[config.mk]
export PLATFORM = ihp-sg13g2
export DESIGN_NAME = gate_identifier
export DESIGN_NICKNAME = d
export VERILOG_FILES = /design/src/rtl/gate_identifier.sv
export SDC_FILE = /design/constraint.sdc
export NUM_CORES = 1
export LEC_CHECK = 0
export BUFFER_PORTS_ARGS = -buffer_cell sg13g2_buf_2
export CAP_MARGIN = 20
export CORE_ASPECT_RATIO = 1.1
export CORE_UTILIZATION = 40
export CTS_BUF_LIST = sg13g2_buf_2 sg13g2_buf_4 sg13g2_buf_8
export CTS_CLUSTER_SIZE = 5
export DETAILED_ROUTE_END_ITERATION = 7
export SLEW_MARGIN = 20
export SYNTH_ARGS = -nofsm -noshare
export SYNTH_HDL_FRONTEND = slang
export SYNTH_SLANG_ARGS = --single-unit
[constraint.sdc]
create_clock -name clk -period 1.7 [get_ports clk]
set_input_delay 0.085 -clock clk [delete_from_list [all_inputs] [get_ports clk]]
set_output_delay 0.085 -clock clk [all_outputs]
set_load 0.01 [all_outputs]
[src/rtl/gate_identifier.sv]
// Gate characterizer: sweeps {a,b} over 00..11 for PASSES passes, captures the
// response of one gate instance and decodes the truth table into a gate code.
module gate_identifier #(
    parameter int SETTLE_CYCLES = 2,
    parameter int PASSES        = 2
) (
    input  logic       clk,
    input  logic       rst_n,
    input  logic       start,
    input  logic       dut_y,
    output logic       stim_a,
    output logic       stim_b,
    output logic       busy,
    output logic       done,
    output logic [3:0] truth_table,
    output logic [2:0] gate_code,
    output logic       unstable
);

    typedef enum logic [1:0] {IDLE, DRIVE, SAMPLE, DECODE} state_t;

    localparam logic [3:0] SETTLE_LAST = 4'(SETTLE_CYCLES - 1);
    localparam logic [1:0] PASS_LAST   = 2'(PASSES - 1);

    state_t     state_q, state_d;
    logic [3:0] settle_q;
    logic [1:0] vec_q;
    logic [1:0] pass_q;
    logic [3:0] cap_q;
    logic       mism_q;

    function automatic logic [2:0] decode_gate(input logic [3:0] tt, input logic mism);
        logic [2:0] code;
        case (tt)
            4'h8:    code = 3'd0;
            4'hE:    code = 3'd1;
            4'h7:    code = 3'd2;
            4'h1:    code = 3'd3;
            4'h6:    code = 3'd4;
            4'h9:    code = 3'd5;
            4'h3:    code = 3'd6;
            default: code = 3'd7;
        endcase
        // An unstable gate cannot be trusted to be any library type.
        if (mism) code = 3'd7;
        return code;
    endfunction

    // The vector index register is the stimulus; it only moves at vector boundaries.
    assign {stim_a, stim_b} = vec_q;

    always_comb begin
        state_d = state_q;
        case (state_q)
            IDLE:   if (start) state_d = DRIVE;
            DRIVE:  if (settle_q == SETTLE_LAST) state_d = SAMPLE;
            SAMPLE: begin
                if (vec_q == 2'd3 && pass_q == PASS_LAST) state_d = DECODE;
                else                                      state_d = DRIVE;
            end
            DECODE: state_d = IDLE;
            default: state_d = IDLE;
        endcase
    end

    always_ff @(posedge clk or negedge rst_n) begin
        if (!rst_n) state_q <= IDLE;
        else        state_q <= state_d;
    end

    always_ff @(posedge clk or negedge rst_n) begin
        if (!rst_n) begin
            settle_q    <= 4'd0;
            vec_q       <= 2'd0;
            pass_q      <= 2'd0;
            cap_q       <= 4'd0;
            mism_q      <= 1'b0;
            busy        <= 1'b0;
            done        <= 1'b0;
            truth_table <= 4'h0;
            gate_code   <= 3'd7;
            unstable    <= 1'b0;
        end else begin
            done <= 1'b0;
            case (state_q)
                IDLE: begin
                    if (start) begin
                        settle_q <= 4'd0;
                        vec_q    <= 2'd0;
                        pass_q   <= 2'd0;
                        cap_q    <= 4'd0;
                        mism_q   <= 1'b0;
                        busy     <= 1'b1;
                    end
                end
                DRIVE: begin
                    settle_q <= settle_q + 4'd1;
                end
                SAMPLE: begin
                    settle_q <= 4'd0;
                    if (pass_q == 2'd0) cap_q[vec_q] <= dut_y;
                    else if (dut_y != cap_q[vec_q]) mism_q <= 1'b1;
                    if (vec_q != 2'd3) begin
                        vec_q <= vec_q + 2'd1;
                    end else if (pass_q != PASS_LAST) begin
                        pass_q <= pass_q + 2'd1;
                        vec_q  <= 2'd0;
                    end
                end
                DECODE: begin
                    truth_table <= cap_q;
                    unstable    <= mism_q;
                    gate_code   <= decode_gate(cap_q, mism_q);
                    done        <= 1'b1;
                    busy        <= 1'b0;
                    vec_q       <= 2'd0;
                end
                default: ;
            endcase
        end
    end

endmodule

==> reports/qor_table.md, run 1 <==
| Parameter | This run |
| --- | --- |
| Number of global-route vias before repair | 1,071 |
| Worst slew margin relative to its limit | 91.2% |
| Setup repair after global routing missed its margin | no |
| Hold buffer count at cts | 0 |
| Minimum setup slack in the final design | 0.543 ns |
| Placer's final routability congestion estimate | 0.454 |
| Via-to-Cell Ratio | 5.95 |
| Pin count of the biggest net entering global routing | 9 |
| Part of the Yosys area used for sequential elements | 49.9% |
| Clock tree root buffer cell | buf_4 |
| Most numerous cell types in the synthesized netlist | dfrbpq_1 (25), o21ai_1 (18), nor2_1 (17), inv_1 (15), nand2_1 (15) |
| Placement Rows | 21 |
| Path category of the worst min-delay check | in -> async |
| Core box area | 5910 um2 |
| Kind of capture point of the worst setup path | flop |
| Maximum clock rate | 865 MHz |
| Clock edge transition at the registers on the reported setup and hold paths | 0.05 ns |
| Post-synthesis instance total | 153 |
| Worst R2R Setup Slack | 0.54 ns |
| Most frequently used cell type in the post-synthesis netlist | dfrbpq_1 |
| DRC | 0 |
| Fraction of layout instances using a drive strength above 1 | 16.0% |
| Later-pin clock latency in the skew report | 0.20 ns |
| Antenna violations before repair | 0 |
| Result of the run | completed |
| CP arrival | 1.24 ns |
| Buffer levels on the longest clock path | 2 |
| Drt pass-1 iters | 4 |
| Die X | 110 um |
| Number of max-fanout violations in the final report | 0 |
| Max-slew violations | 0 |
| Category of the most critical setup path | reg -> reg |
| Initial core utilization | 41.6% |
| Leakage component of the power | 211 nW |
| Leading area contributor after synthesis | dfrbpq_1 |
| Setup TNS after final layout | 0 ns |
| Number of diodes added for antenna fixing | 0 |
| Post-placement worst setup slack | 0.567 ns |
| Main synth FF type | dfrbpq_1 |
| Full die area | 12,900 um2 |
| Reg-to-reg critical path startpoint | state_q[1] |
| Final design area excluding fillers | 2660 um2 |
| Placed wire-length estimate | 3.04 mm |
| Synth cell types | 34 |
| Seq cells post-synth | 25 |
| Net count reported at finish | 184 |
| Total clock buffers created by CTS | 5 |
| Number of sinks driven by the clock tree | 25 |
| Hold Vio Cnt, Final | 0 |
| Top area cells in the synthesized netlist | dfrbpq_1 (50%), o21ai_1 (6.6%), nor2_1 (5.0%) |
| Port Buf Inserts | 15 |
| CTS H-tree depth | 2 |
| Max-cap violations | 0 |
| Area share of the largest cell type after synthesis | 49.9% |
| Post-layout minimum cycle time | 1.16 ns |
| # Post-CTS Setup Buffers | 0 |
| End of the worst register-to-register path | vec_q[1] |
| Transition time at the pin with the least slew margin | 0.220 ns |
| Cell area after technology mapping | 2460 um2 |
| Final number of setup-violating endpoints | 0 |
| Worst VDD drop | 0.00314 V |
| PostCTS Resize Cnt | 0 |
| Remaining Overflow, GRT | 0 |
| Number of well taps | 0 |
| DIE HEIGHT | 117 um |
| Violation count after the first detailed-route iteration | 70 |
| Final setup skew | 0.00717 ns |
| Routed length per instance | 21.6 um |
| PD cells | 747 nW/um2 |
| GRT Util Overall | 4.44% |
| Worst Setup SP | state_q[1] |
| Wire length after detailed routing | 3.91 mm |
| Final-layout worst hold slack | 0.124 ns |
| FILL cells | 373 |
| Number of cell instances on the worst register-to-register path | 6 |
| Placement-stage cell area | 2570 um2 |
| Crit start category | flop |
| Final worst-path cycle share | 68.0% |
| Worst Path Max Fanout | 8 |
| Post-Syn Area per Cell | 16.1 um2 |
| Synthesized net count | 157 |
| Area Overhead vs Synth | 8.20% |
| Global-route wire length before repair | 6.31 mm |
| IO Count | 16 |
| Crit path required time | 1.78 ns |
| TritonCTS clock tree | done |
| DR vias | 1,077 |
| Antenna Violating Nets Remaining | 0 |
| Syn. warnings | 1 |
worst max path at each step:
stage,to,slack (ns),cells past startpoint
2_1_floorplan,mism_q,0.90,4
6_report,vec_q[1],0.54,6
3_5_place_dp,vec_q[1],0.57,6
5_1_grt,vec_q[1],0.46,6
4_1_cts,vec_q[1],0.56,6
3_3_place_gp,vec_q[1],0.64,6
registers in the layout (all words and copies together), names as in the netlist, 2 cells and up:
name	cells
truth_table	4
state_q	2
pass_q	2
vec_q	2
settle_q	4
cap_q	4
gate_code	3
routing by layer:
metal | share of wire (%) | routed length [um] | track usage (%) | up-vias
Metal4 | 0.41 | 16 | 0 | 0
Metal2 | 54 | 2120 | 11.5 | 486
Metal3 | 45 | 1770 | 6.86 | 4
Metal1 | - | - | - | 587
Metal5 | 0 | 0 | 0 | -
logic make-up after synthesis:
| kind of cell | Yosys count | synth area share [%] |
|---|---|---|
| AND/OR/NAND/NOR | 63 | 22.5 |
| AO/OA/AOI/OAI | 37 | 15.1 |
| buffers and inverters | 22 | 7.83 |
| flip-flops | 25 | 49.9 |
| multiplexers | 3 | 3.03 |
| XOR/XNOR | 3 | 1.77 |
power breakdown:
group / switching, mW / internal (mW) / total (mW)
registers: 0.0843 / 1.03 / 1.12
logic: 0.351 / 0.268 / 0.619
clock network: 0.134 / 0.114 / 0.248
critical path, stage by stage, from the launching register on:
cell	delay, ns
dfrbpq_1	0.26
buf_1	0.20
buf_1	0.21
nor2_1	0.10
o21ai_1	0.10
a21o_1	0.12
o21ai_1	0.05
layout by cell type, fill, tap and decap left out, drive strengths merged:
master and instances:
mux2 2, a21o 4, nand2b 4, a22oi 5, xnor2 2, nor2b 4
a21oi 9, or2 5, nor2 19, nand4 1, or4 1, buf 31
a221oi 1, inv 19, nor3 9, o21ai 18, dfrbpq 25, xor2 1
nand2 16, or3 1, nand3b 1, mux4 1, and2 1, nand3 1
metrics by stage:
step           power [mW]  cells  util [%]
2_1_floorplan        1.61    153         -
3_3_place_gp         1.74    173      43.5
3_5_place_dp         1.76    173      43.5
4_1_cts              2.00    181      45.0
5_1_grt              2.10    181      45.0
6_report             1.98    181      45.0
area by class of cell:
class | count | area [um2] | area share (%)
Sequential cell | 25 | 1220 | 46.1
Multi-Input combinational cell | 106 | 1040 | 39.1
Timing Repair Buffer | 26 | 216 | 8.12
Inverter | 16 | 88.9 | 3.34
Clock buffer | 5 | 72.6 | 2.73
Clock inverter | 3 | 16.3 | 0.614
(Power assumes the default switching activity.)
==> run 2, diff against run 1 <==
- clock period: 1.7 -> 0.95 ns (I/O delays scaled with it)
==> run 2 against run 1 <==
Count of clock-buffer cells in the layout is the same. Die area stayed put. Global-route usage shrank 0.12 points.
==> reports/qor_table.md, run 2 (synthesis gave the netlist of run 1 again) <==
| Parameter | This run | Delta |
| --- | --- | --- |
| Violation count after the first detailed-route iteration | 48 | -31% |
| Routed length per instance | 20.2 um | -6.3% |
| Remaining Overflow, GRT | 0 | unchanged |
| Placement Rows | 21 | unchanged |
| TritonCTS clock tree | done |  |
| Initial core utilization | 41.6% | unchanged |
| Maximum clock rate | 1160 MHz | +34% |
| Worst VDD drop | 0.0114 V | +260% |
| Core box area | 5910 um2 | unchanged |
| Later-pin clock latency in the skew report | 0.20 ns | about the same |
| Worst slew margin relative to its limit | 90.4% | -0.88 points |
| Final number of setup-violating endpoints | 0 | unchanged |
| Final setup skew | 0.00534 ns | -0.00184 ns |
| Worst-path cell chain | buf_1, buf_2, nor2_1, or2_1, o21ai_1 |  |
| IO Count | 16 | unchanged |
| Port Buf Inserts | 15 | unchanged |
| Highest-count cells in the layout ignoring fill and taps | dfrbpq_1 (22), inv_1 (18), o21ai_1 (18), nor2_1 (17), buf_1 (17) |  |
| Antenna violations before repair | 0 | unchanged |
| Buffers & Inverters on Critical Path | 2 | unchanged |
| Number of diodes added for antenna fixing | 0 | unchanged |
| Metal2 wire length | 2.07 mm | -2.4% |
| Worst Path Max Fanout | 8 | unchanged |
| Setup repair after global routing missed its margin | no |  |
| Via-to-Cell Ratio | 5.77 | -3.1% |
| Final worst-path cycle share | 91.1% | +23 points |
| Post-placement worst setup slack | 0.0581 ns | -0.509 ns |
| Antenna Violating Nets Remaining | 0 | unchanged |
| Number of sinks driven by the clock tree | 25 | unchanged |
| Post-layout power | 3.59 mW | +81% |
| Clock tree root buffer cell | buf_4 |  |
| Path category of the worst min-delay check | in -> async |  |
| Number of max-fanout violations in the final report | 0 | unchanged |
| GRT Util Overall | 4.32% | -0.12 points |
| Number of global-route vias before repair | 1,092 | +2.0% |
| Fraction of layout instances using a drive strength above 1 | 18.0% | +2.0 points |
| Post-layout minimum cycle time | 0.865 ns | -0.292 ns |
| PD cells | 1310 nW/um2 | +76% |
| DRC | 0 | unchanged |
| Category of the most critical setup path | reg -> reg |  |
| Metal3 wire length | 1.69 mm | -4.3% |
| Buffer levels on the longest clock path | 2 | unchanged |
| Global-route wire length before repair | 6.25 mm | -0.92% |
| Total clock buffers created by CTS | 5 | unchanged |
| Transition time at the pin with the least slew margin | 0.242 ns | +0.0220 ns |
| Kind of capture point of the worst setup path | flop |  |
| Length of routed Metal4 wiring | 60 um | +280% |
| Leakage component of the power | 209 nW | -1.0% |
| Placer's final routability congestion estimate | 0.454 | about the same |
| Result of the run | completed |  |
| Full die area | 12,900 um2 | unchanged |
| Pin count of the biggest net entering global routing | 9 | unchanged |
| Wire length after detailed routing | 3.82 mm | -2.1% |
| Max-cap violations | 0 | unchanged |
| Placed wire-length estimate | 2.97 mm | -2.6% |
| Crit path required time | 1.02 ns | -0.76 ns |
| Minimum setup slack in the final design | 0.0850 ns | -0.458 ns |
| DIE HEIGHT | 117 um | unchanged |
| Net count reported at finish | 192 | +4.3% |
| Clock edge transition at the registers on the reported setup and hold paths | 0.05 ns | about the same |
| Die X | 110 um | unchanged |
| Slowest stage cell, crit path | dfrbpq_2 |  |
| Max-slew violations | 0 | unchanged |
| Hold Vio Cnt, Final | 0 | unchanged |
| Regs by FF count | cap_q x4, settle_q x4, truth_table x4 |  |
| CP arrival | 0.94 ns | -0.30 ns |
| Most common cell after layout, fill and taps aside | dfrbpq_1 |  |
| Largest stage delay, worst path | 0.24 ns | -0.02 ns |
| Crit start category | flop |  |
| Setup TNS after final layout | 0 ns | unchanged |
| Area Overhead vs Synth | 11.2% |  |
| DR vias | 1,090 | +1.2% |
| CTS H-tree depth | 2 | unchanged |
| Largest delay share family, worst path | buffers and inverters |  |
| Core Util, Final | 46.2% | +1.2 points |
| Drt pass-1 iters | 4 | unchanged |
| Number of well taps | 0 | unchanged |
-- run 2: worst paths after layout --
kind | startpoint | end | slack [ns] | depth (start not counted)
max | state_q[1] | settle_q[2] | 0.08 | 5
min | rst_n | vec_q[1] | 0.08 | 1
max reg2reg | state_q[1] | settle_q[2] | 0.08 | 5
min reg2reg | gate_code[0] | gate_code[0] | 0.28 | 2
max in group asynchronous | rst_n | busy | 0.56 | 2
min in group clk | dut_y | mism_q | 0.10 | 3
-- run 2: report_power, final --
group          switching [mW]  internal [mW]
logic                   0.581          0.523
clock network           0.227          0.204
registers               0.193           1.86
-- run 2: final cells by class --
| class | instances | area, um2 |
|---|---|---|
| Fill cell | 355 | 3180 |
| Sequential cell | 25 | 1230 |
| Multi-Input combinational cell | 106 | 1040 |
| Timing Repair Buffer | 34 | 283 |
| Inverter | 16 | 88.9 |
| Clock buffer | 5 | 72.6 |
| Clock inverter | 3 | 16.3 |
-- run 2: metrics by stage --
step	cell area (um2)	hold slack, ns	std cells
2_1_floorplan	2460	0.145	153
3_3_place_gp	2620	0.271	179
3_5_place_dp	2620	0.276	179
4_1_cts	2710	0.0848	187
5_1_grt	2730	0.0816	189
6_report	2730	0.0781	189
-- run 2: timing repair --
item | 4_1_cts | 5_1_grt
endpoints found under the setup margin | 0 | 5
endpoints found under the hold margin | 0 | 0
resized for setup | 0 | 4
setup buffers | 0 | 2
hold buffers | 0 | 0
-- run 2: layer usage --
layer | track usage (%) | share of wire (%) | vias up
Metal4 | 0 | 1.6 | 0
Metal5 | 0 | 0 | -
Metal2 | 11.1 | 54 | 474
Metal3 | 6.78 | 44 | 14
Metal1 | - | - | 602
==> run 3, diff against run 2 <==
- SETUP_SLACK_MARGIN: default -> 0.4
==> run 3 against run 2 <==
Clock power increased by 2%. Flip-flop and latch count unchanged. Count of clock-buffer cells in the layout unchanged. Final cell count increased by 11%. Critical path depth increased by 1. Global-route usage increased by 0.46 points. Final area increased by 17%. Wire length increased by 12%. Critical path type unchanged. Largest power group unchanged.
==> reports/qor_table.md, run 3 (synthesis gave the netlist of run 1 again) <==
| Parameter | This run | Delta |
| --- | --- | --- |
| Result of the run | completed |  |
| Routed length per instance | 20.5 um | +1.2% |
| Drt pass-1 iters | 4 | unchanged |
| Total clock buffers created by CTS | 5 | unchanged |
| Crit start category | flop |  |
| Antenna Violating Nets Remaining | 0 | unchanged |
| DRC | 0 | unchanged |
| Category of the most critical setup path | reg -> reg |  |
| Post-layout power | 4.14 mW | +15% |
| Highest-count cells in the layout ignoring fill and taps | buf_1 (24), buf_2 (20), o21ai_1 (18), inv_1 (14), dfrbpq_1 (13) |  |
| Regs by FF count | cap_q x4, settle_q x4, truth_table x4 |  |
| Buffers & Inverters on Critical Path | 2 | unchanged |
| Number of sinks driven by the clock tree | 25 | unchanged |
| Worst Path Max Fanout | 6 | -2 |
| Die X | 110 um | unchanged |
| CTS H-tree depth | 2 | unchanged |
| GRT Util Overall | 4.78% | +0.46 points |
| Cell total after placement | 177 | -1.1% |
| Transition time at the pin with the least slew margin | 0.237 ns | -0.00477 ns |
| Most common cell after layout, fill and taps aside | buf_1 |  |
| TritonCTS clock tree | done |  |
| Largest stage delay, worst path | 0.22 ns | -0.02 ns |
| Wire length after detailed routing | 4.30 mm | +12% |
| Number of global-route vias before repair | 1,182 | +8.2% |
| Fraction of layout instances using a drive strength above 1 | 42.9% | +25 points |
| Metal3 wire length | 1.81 mm | +6.6% |
| Placed wire-length estimate | 3.08 mm | +3.9% |
| PD cells | 1300 nW/um2 | -1.3% |
| Antenna violations before repair | 0 | unchanged |
| Violation count after the first detailed-route iteration | 80 | +67% |
| Worst slew margin relative to its limit | 90.6% | +0.19 points |
| Slowest stage cell, crit path | dfrbpq_2 |  |
| Placer's final routability congestion estimate | 0.461 | +1.4% |
| FILL cells | 340 | -4.2% |
| Via-to-Cell Ratio | 5.78 | +0.24% |
| Setup repair after global routing missed its margin | yes |  |
| Placement-stage cell area | 2710 um2 | +3.5% |
| Area Overhead vs Synth | 29.9% |  |
| Max-cap violations | 0 | unchanged |
| Final design area excluding fillers | 3190 um2 | +17% |
| DIE HEIGHT | 117 um | unchanged |
| Top sig layer | Metal4 |  |
| CP arrival | 0.91 ns | -0.03 ns |
| Initial core utilization | 41.6% | unchanged |
| Later-pin clock latency in the skew report | 0.20 ns | about the same |
| Buffer levels on the longest clock path | 2 | unchanged |
| Post-layout minimum cycle time | 0.838 ns | -0.0273 ns |
| Remaining Overflow, GRT | 0 | unchanged |
| Final setup skew | 0.00618 ns | +0.000843 ns |
| Core box area | 5910 um2 | unchanged |
| Clock edge transition at the registers on the reported setup and hold paths | 0.05 ns | about the same |
| Number of well taps | 0 | unchanged |
| Worst R2R Setup Slack | 0.11 ns | +0.03 ns |
| Maximum clock rate | 1190 MHz | +3.3% |
| Net count reported at finish | 213 | +11% |
| Count of non-filler cells in the finished layout | 210 | +11% |
| Worst-path cell chain | buf_1, buf_8, nor2b_2, nand2_1, a21o_1, o21ai_1 |  |
| Largest delay share family, worst path | flip-flops |  |
| Placement Rows | 21 | unchanged |
| Global-route wire length before repair | 6.90 mm | +10% |
| Crit path required time | 1.02 ns | about the same |
| Clock tree root buffer cell | buf_4 |  |
| Kind of capture point of the worst setup path | flop |  |
| Hold Vio Cnt, Final | 0 | unchanged |
| DR vias | 1,214 | +11% |
| Final number of setup-violating endpoints | 0 | unchanged |
| Final-layout worst hold slack | 0.0769 ns | -0.00126 ns |
| Setup TNS after final layout | 0 ns | unchanged |
| Number of max-fanout violations in the final report | 0 | unchanged |
| Max-slew violations | 0 | unchanged |
| Final worst-path cycle share | 88.2% | -2.9 points |
| IO Count | 16 | unchanged |
| Leakage component of the power | 187 nW | -10% |
| Path category of the worst min-delay check | in -> async |  |
| Pin count of the biggest net entering global routing | 9 | unchanged |
| Number of diodes added for antenna fixing | 0 | unchanged |
| Length of routed Metal4 wiring | 87 um | +45% |
| Port Buf Inserts | 15 | unchanged |
| Metal2 wire length | 2.41 mm | +16% |
| Worst VDD drop | 0.0234 V | +110% |
| Full die area | 12,900 um2 | unchanged |
==> run 3: per-stage QoR <==
step | utilization, % | worst slack, ns
3_5_place_dp | 45.9 | 0.110
2_1_floorplan | - | 0.176
3_3_place_gp | 45.9 | 0.141
6_report | 54.0 | 0.112
5_1_grt | 54.0 | 0.0586
4_1_cts | 50.9 | 0.137
==> run 3: what timing repair did <==
action,in CTS,in global routing
endpoints found under the setup margin,30,36
resized for setup,20,23
pin swaps,12,14
hold buffers,0,0
setup buffers,17,8
==> run 3: worst paths after layout <==
check                               startpoint        endpoint  depth (start not counted)
worst max-delay path                  vec_q[1]        vec_q[1]                          6
worst min-delay path                     rst_n       pass_q[1]                          1
worst max register to register        vec_q[1]        vec_q[1]                          6
worst min register to register  truth_table[1]  truth_table[1]                          2
max in group asynchronous                rst_n  truth_table[0]                          2
min in group clk                         dut_y          mism_q                          3
==> run 3: power by group <==
part	internal (mW)	switching [mW]
combinational	0.853	0.784
sequential	1.88	0.188
clock	0.204	0.234
==> run 3: layout make-up <==
class	instances	area, um2	area share [%]
inverter	16	99.8	3.13
multi-input combinational	106	1180	36.9
sequential	25	1250	39.1
clock inverter	3	16.3	0.512
clock buffer	5	72.6	2.27
timing repair buffer	55	579	18.1
==> run 3: per-layer routing <==
layer,global-route usage (%),up-vias
Metal5,0,-
Metal4,0,0
Metal3,7.22,22
Metal2,12.6,548
Metal1,-,644
==> run 3: worst register-to-register path, stage delays in order (launching register included) <==
cell	delay, ns
dfrbpq_2	0.22
buf_1	0.09
buf_8	0.08
nor2b_2	0.08
nand2_1	0.08
a21o_1	0.13
o21ai_1	0.04
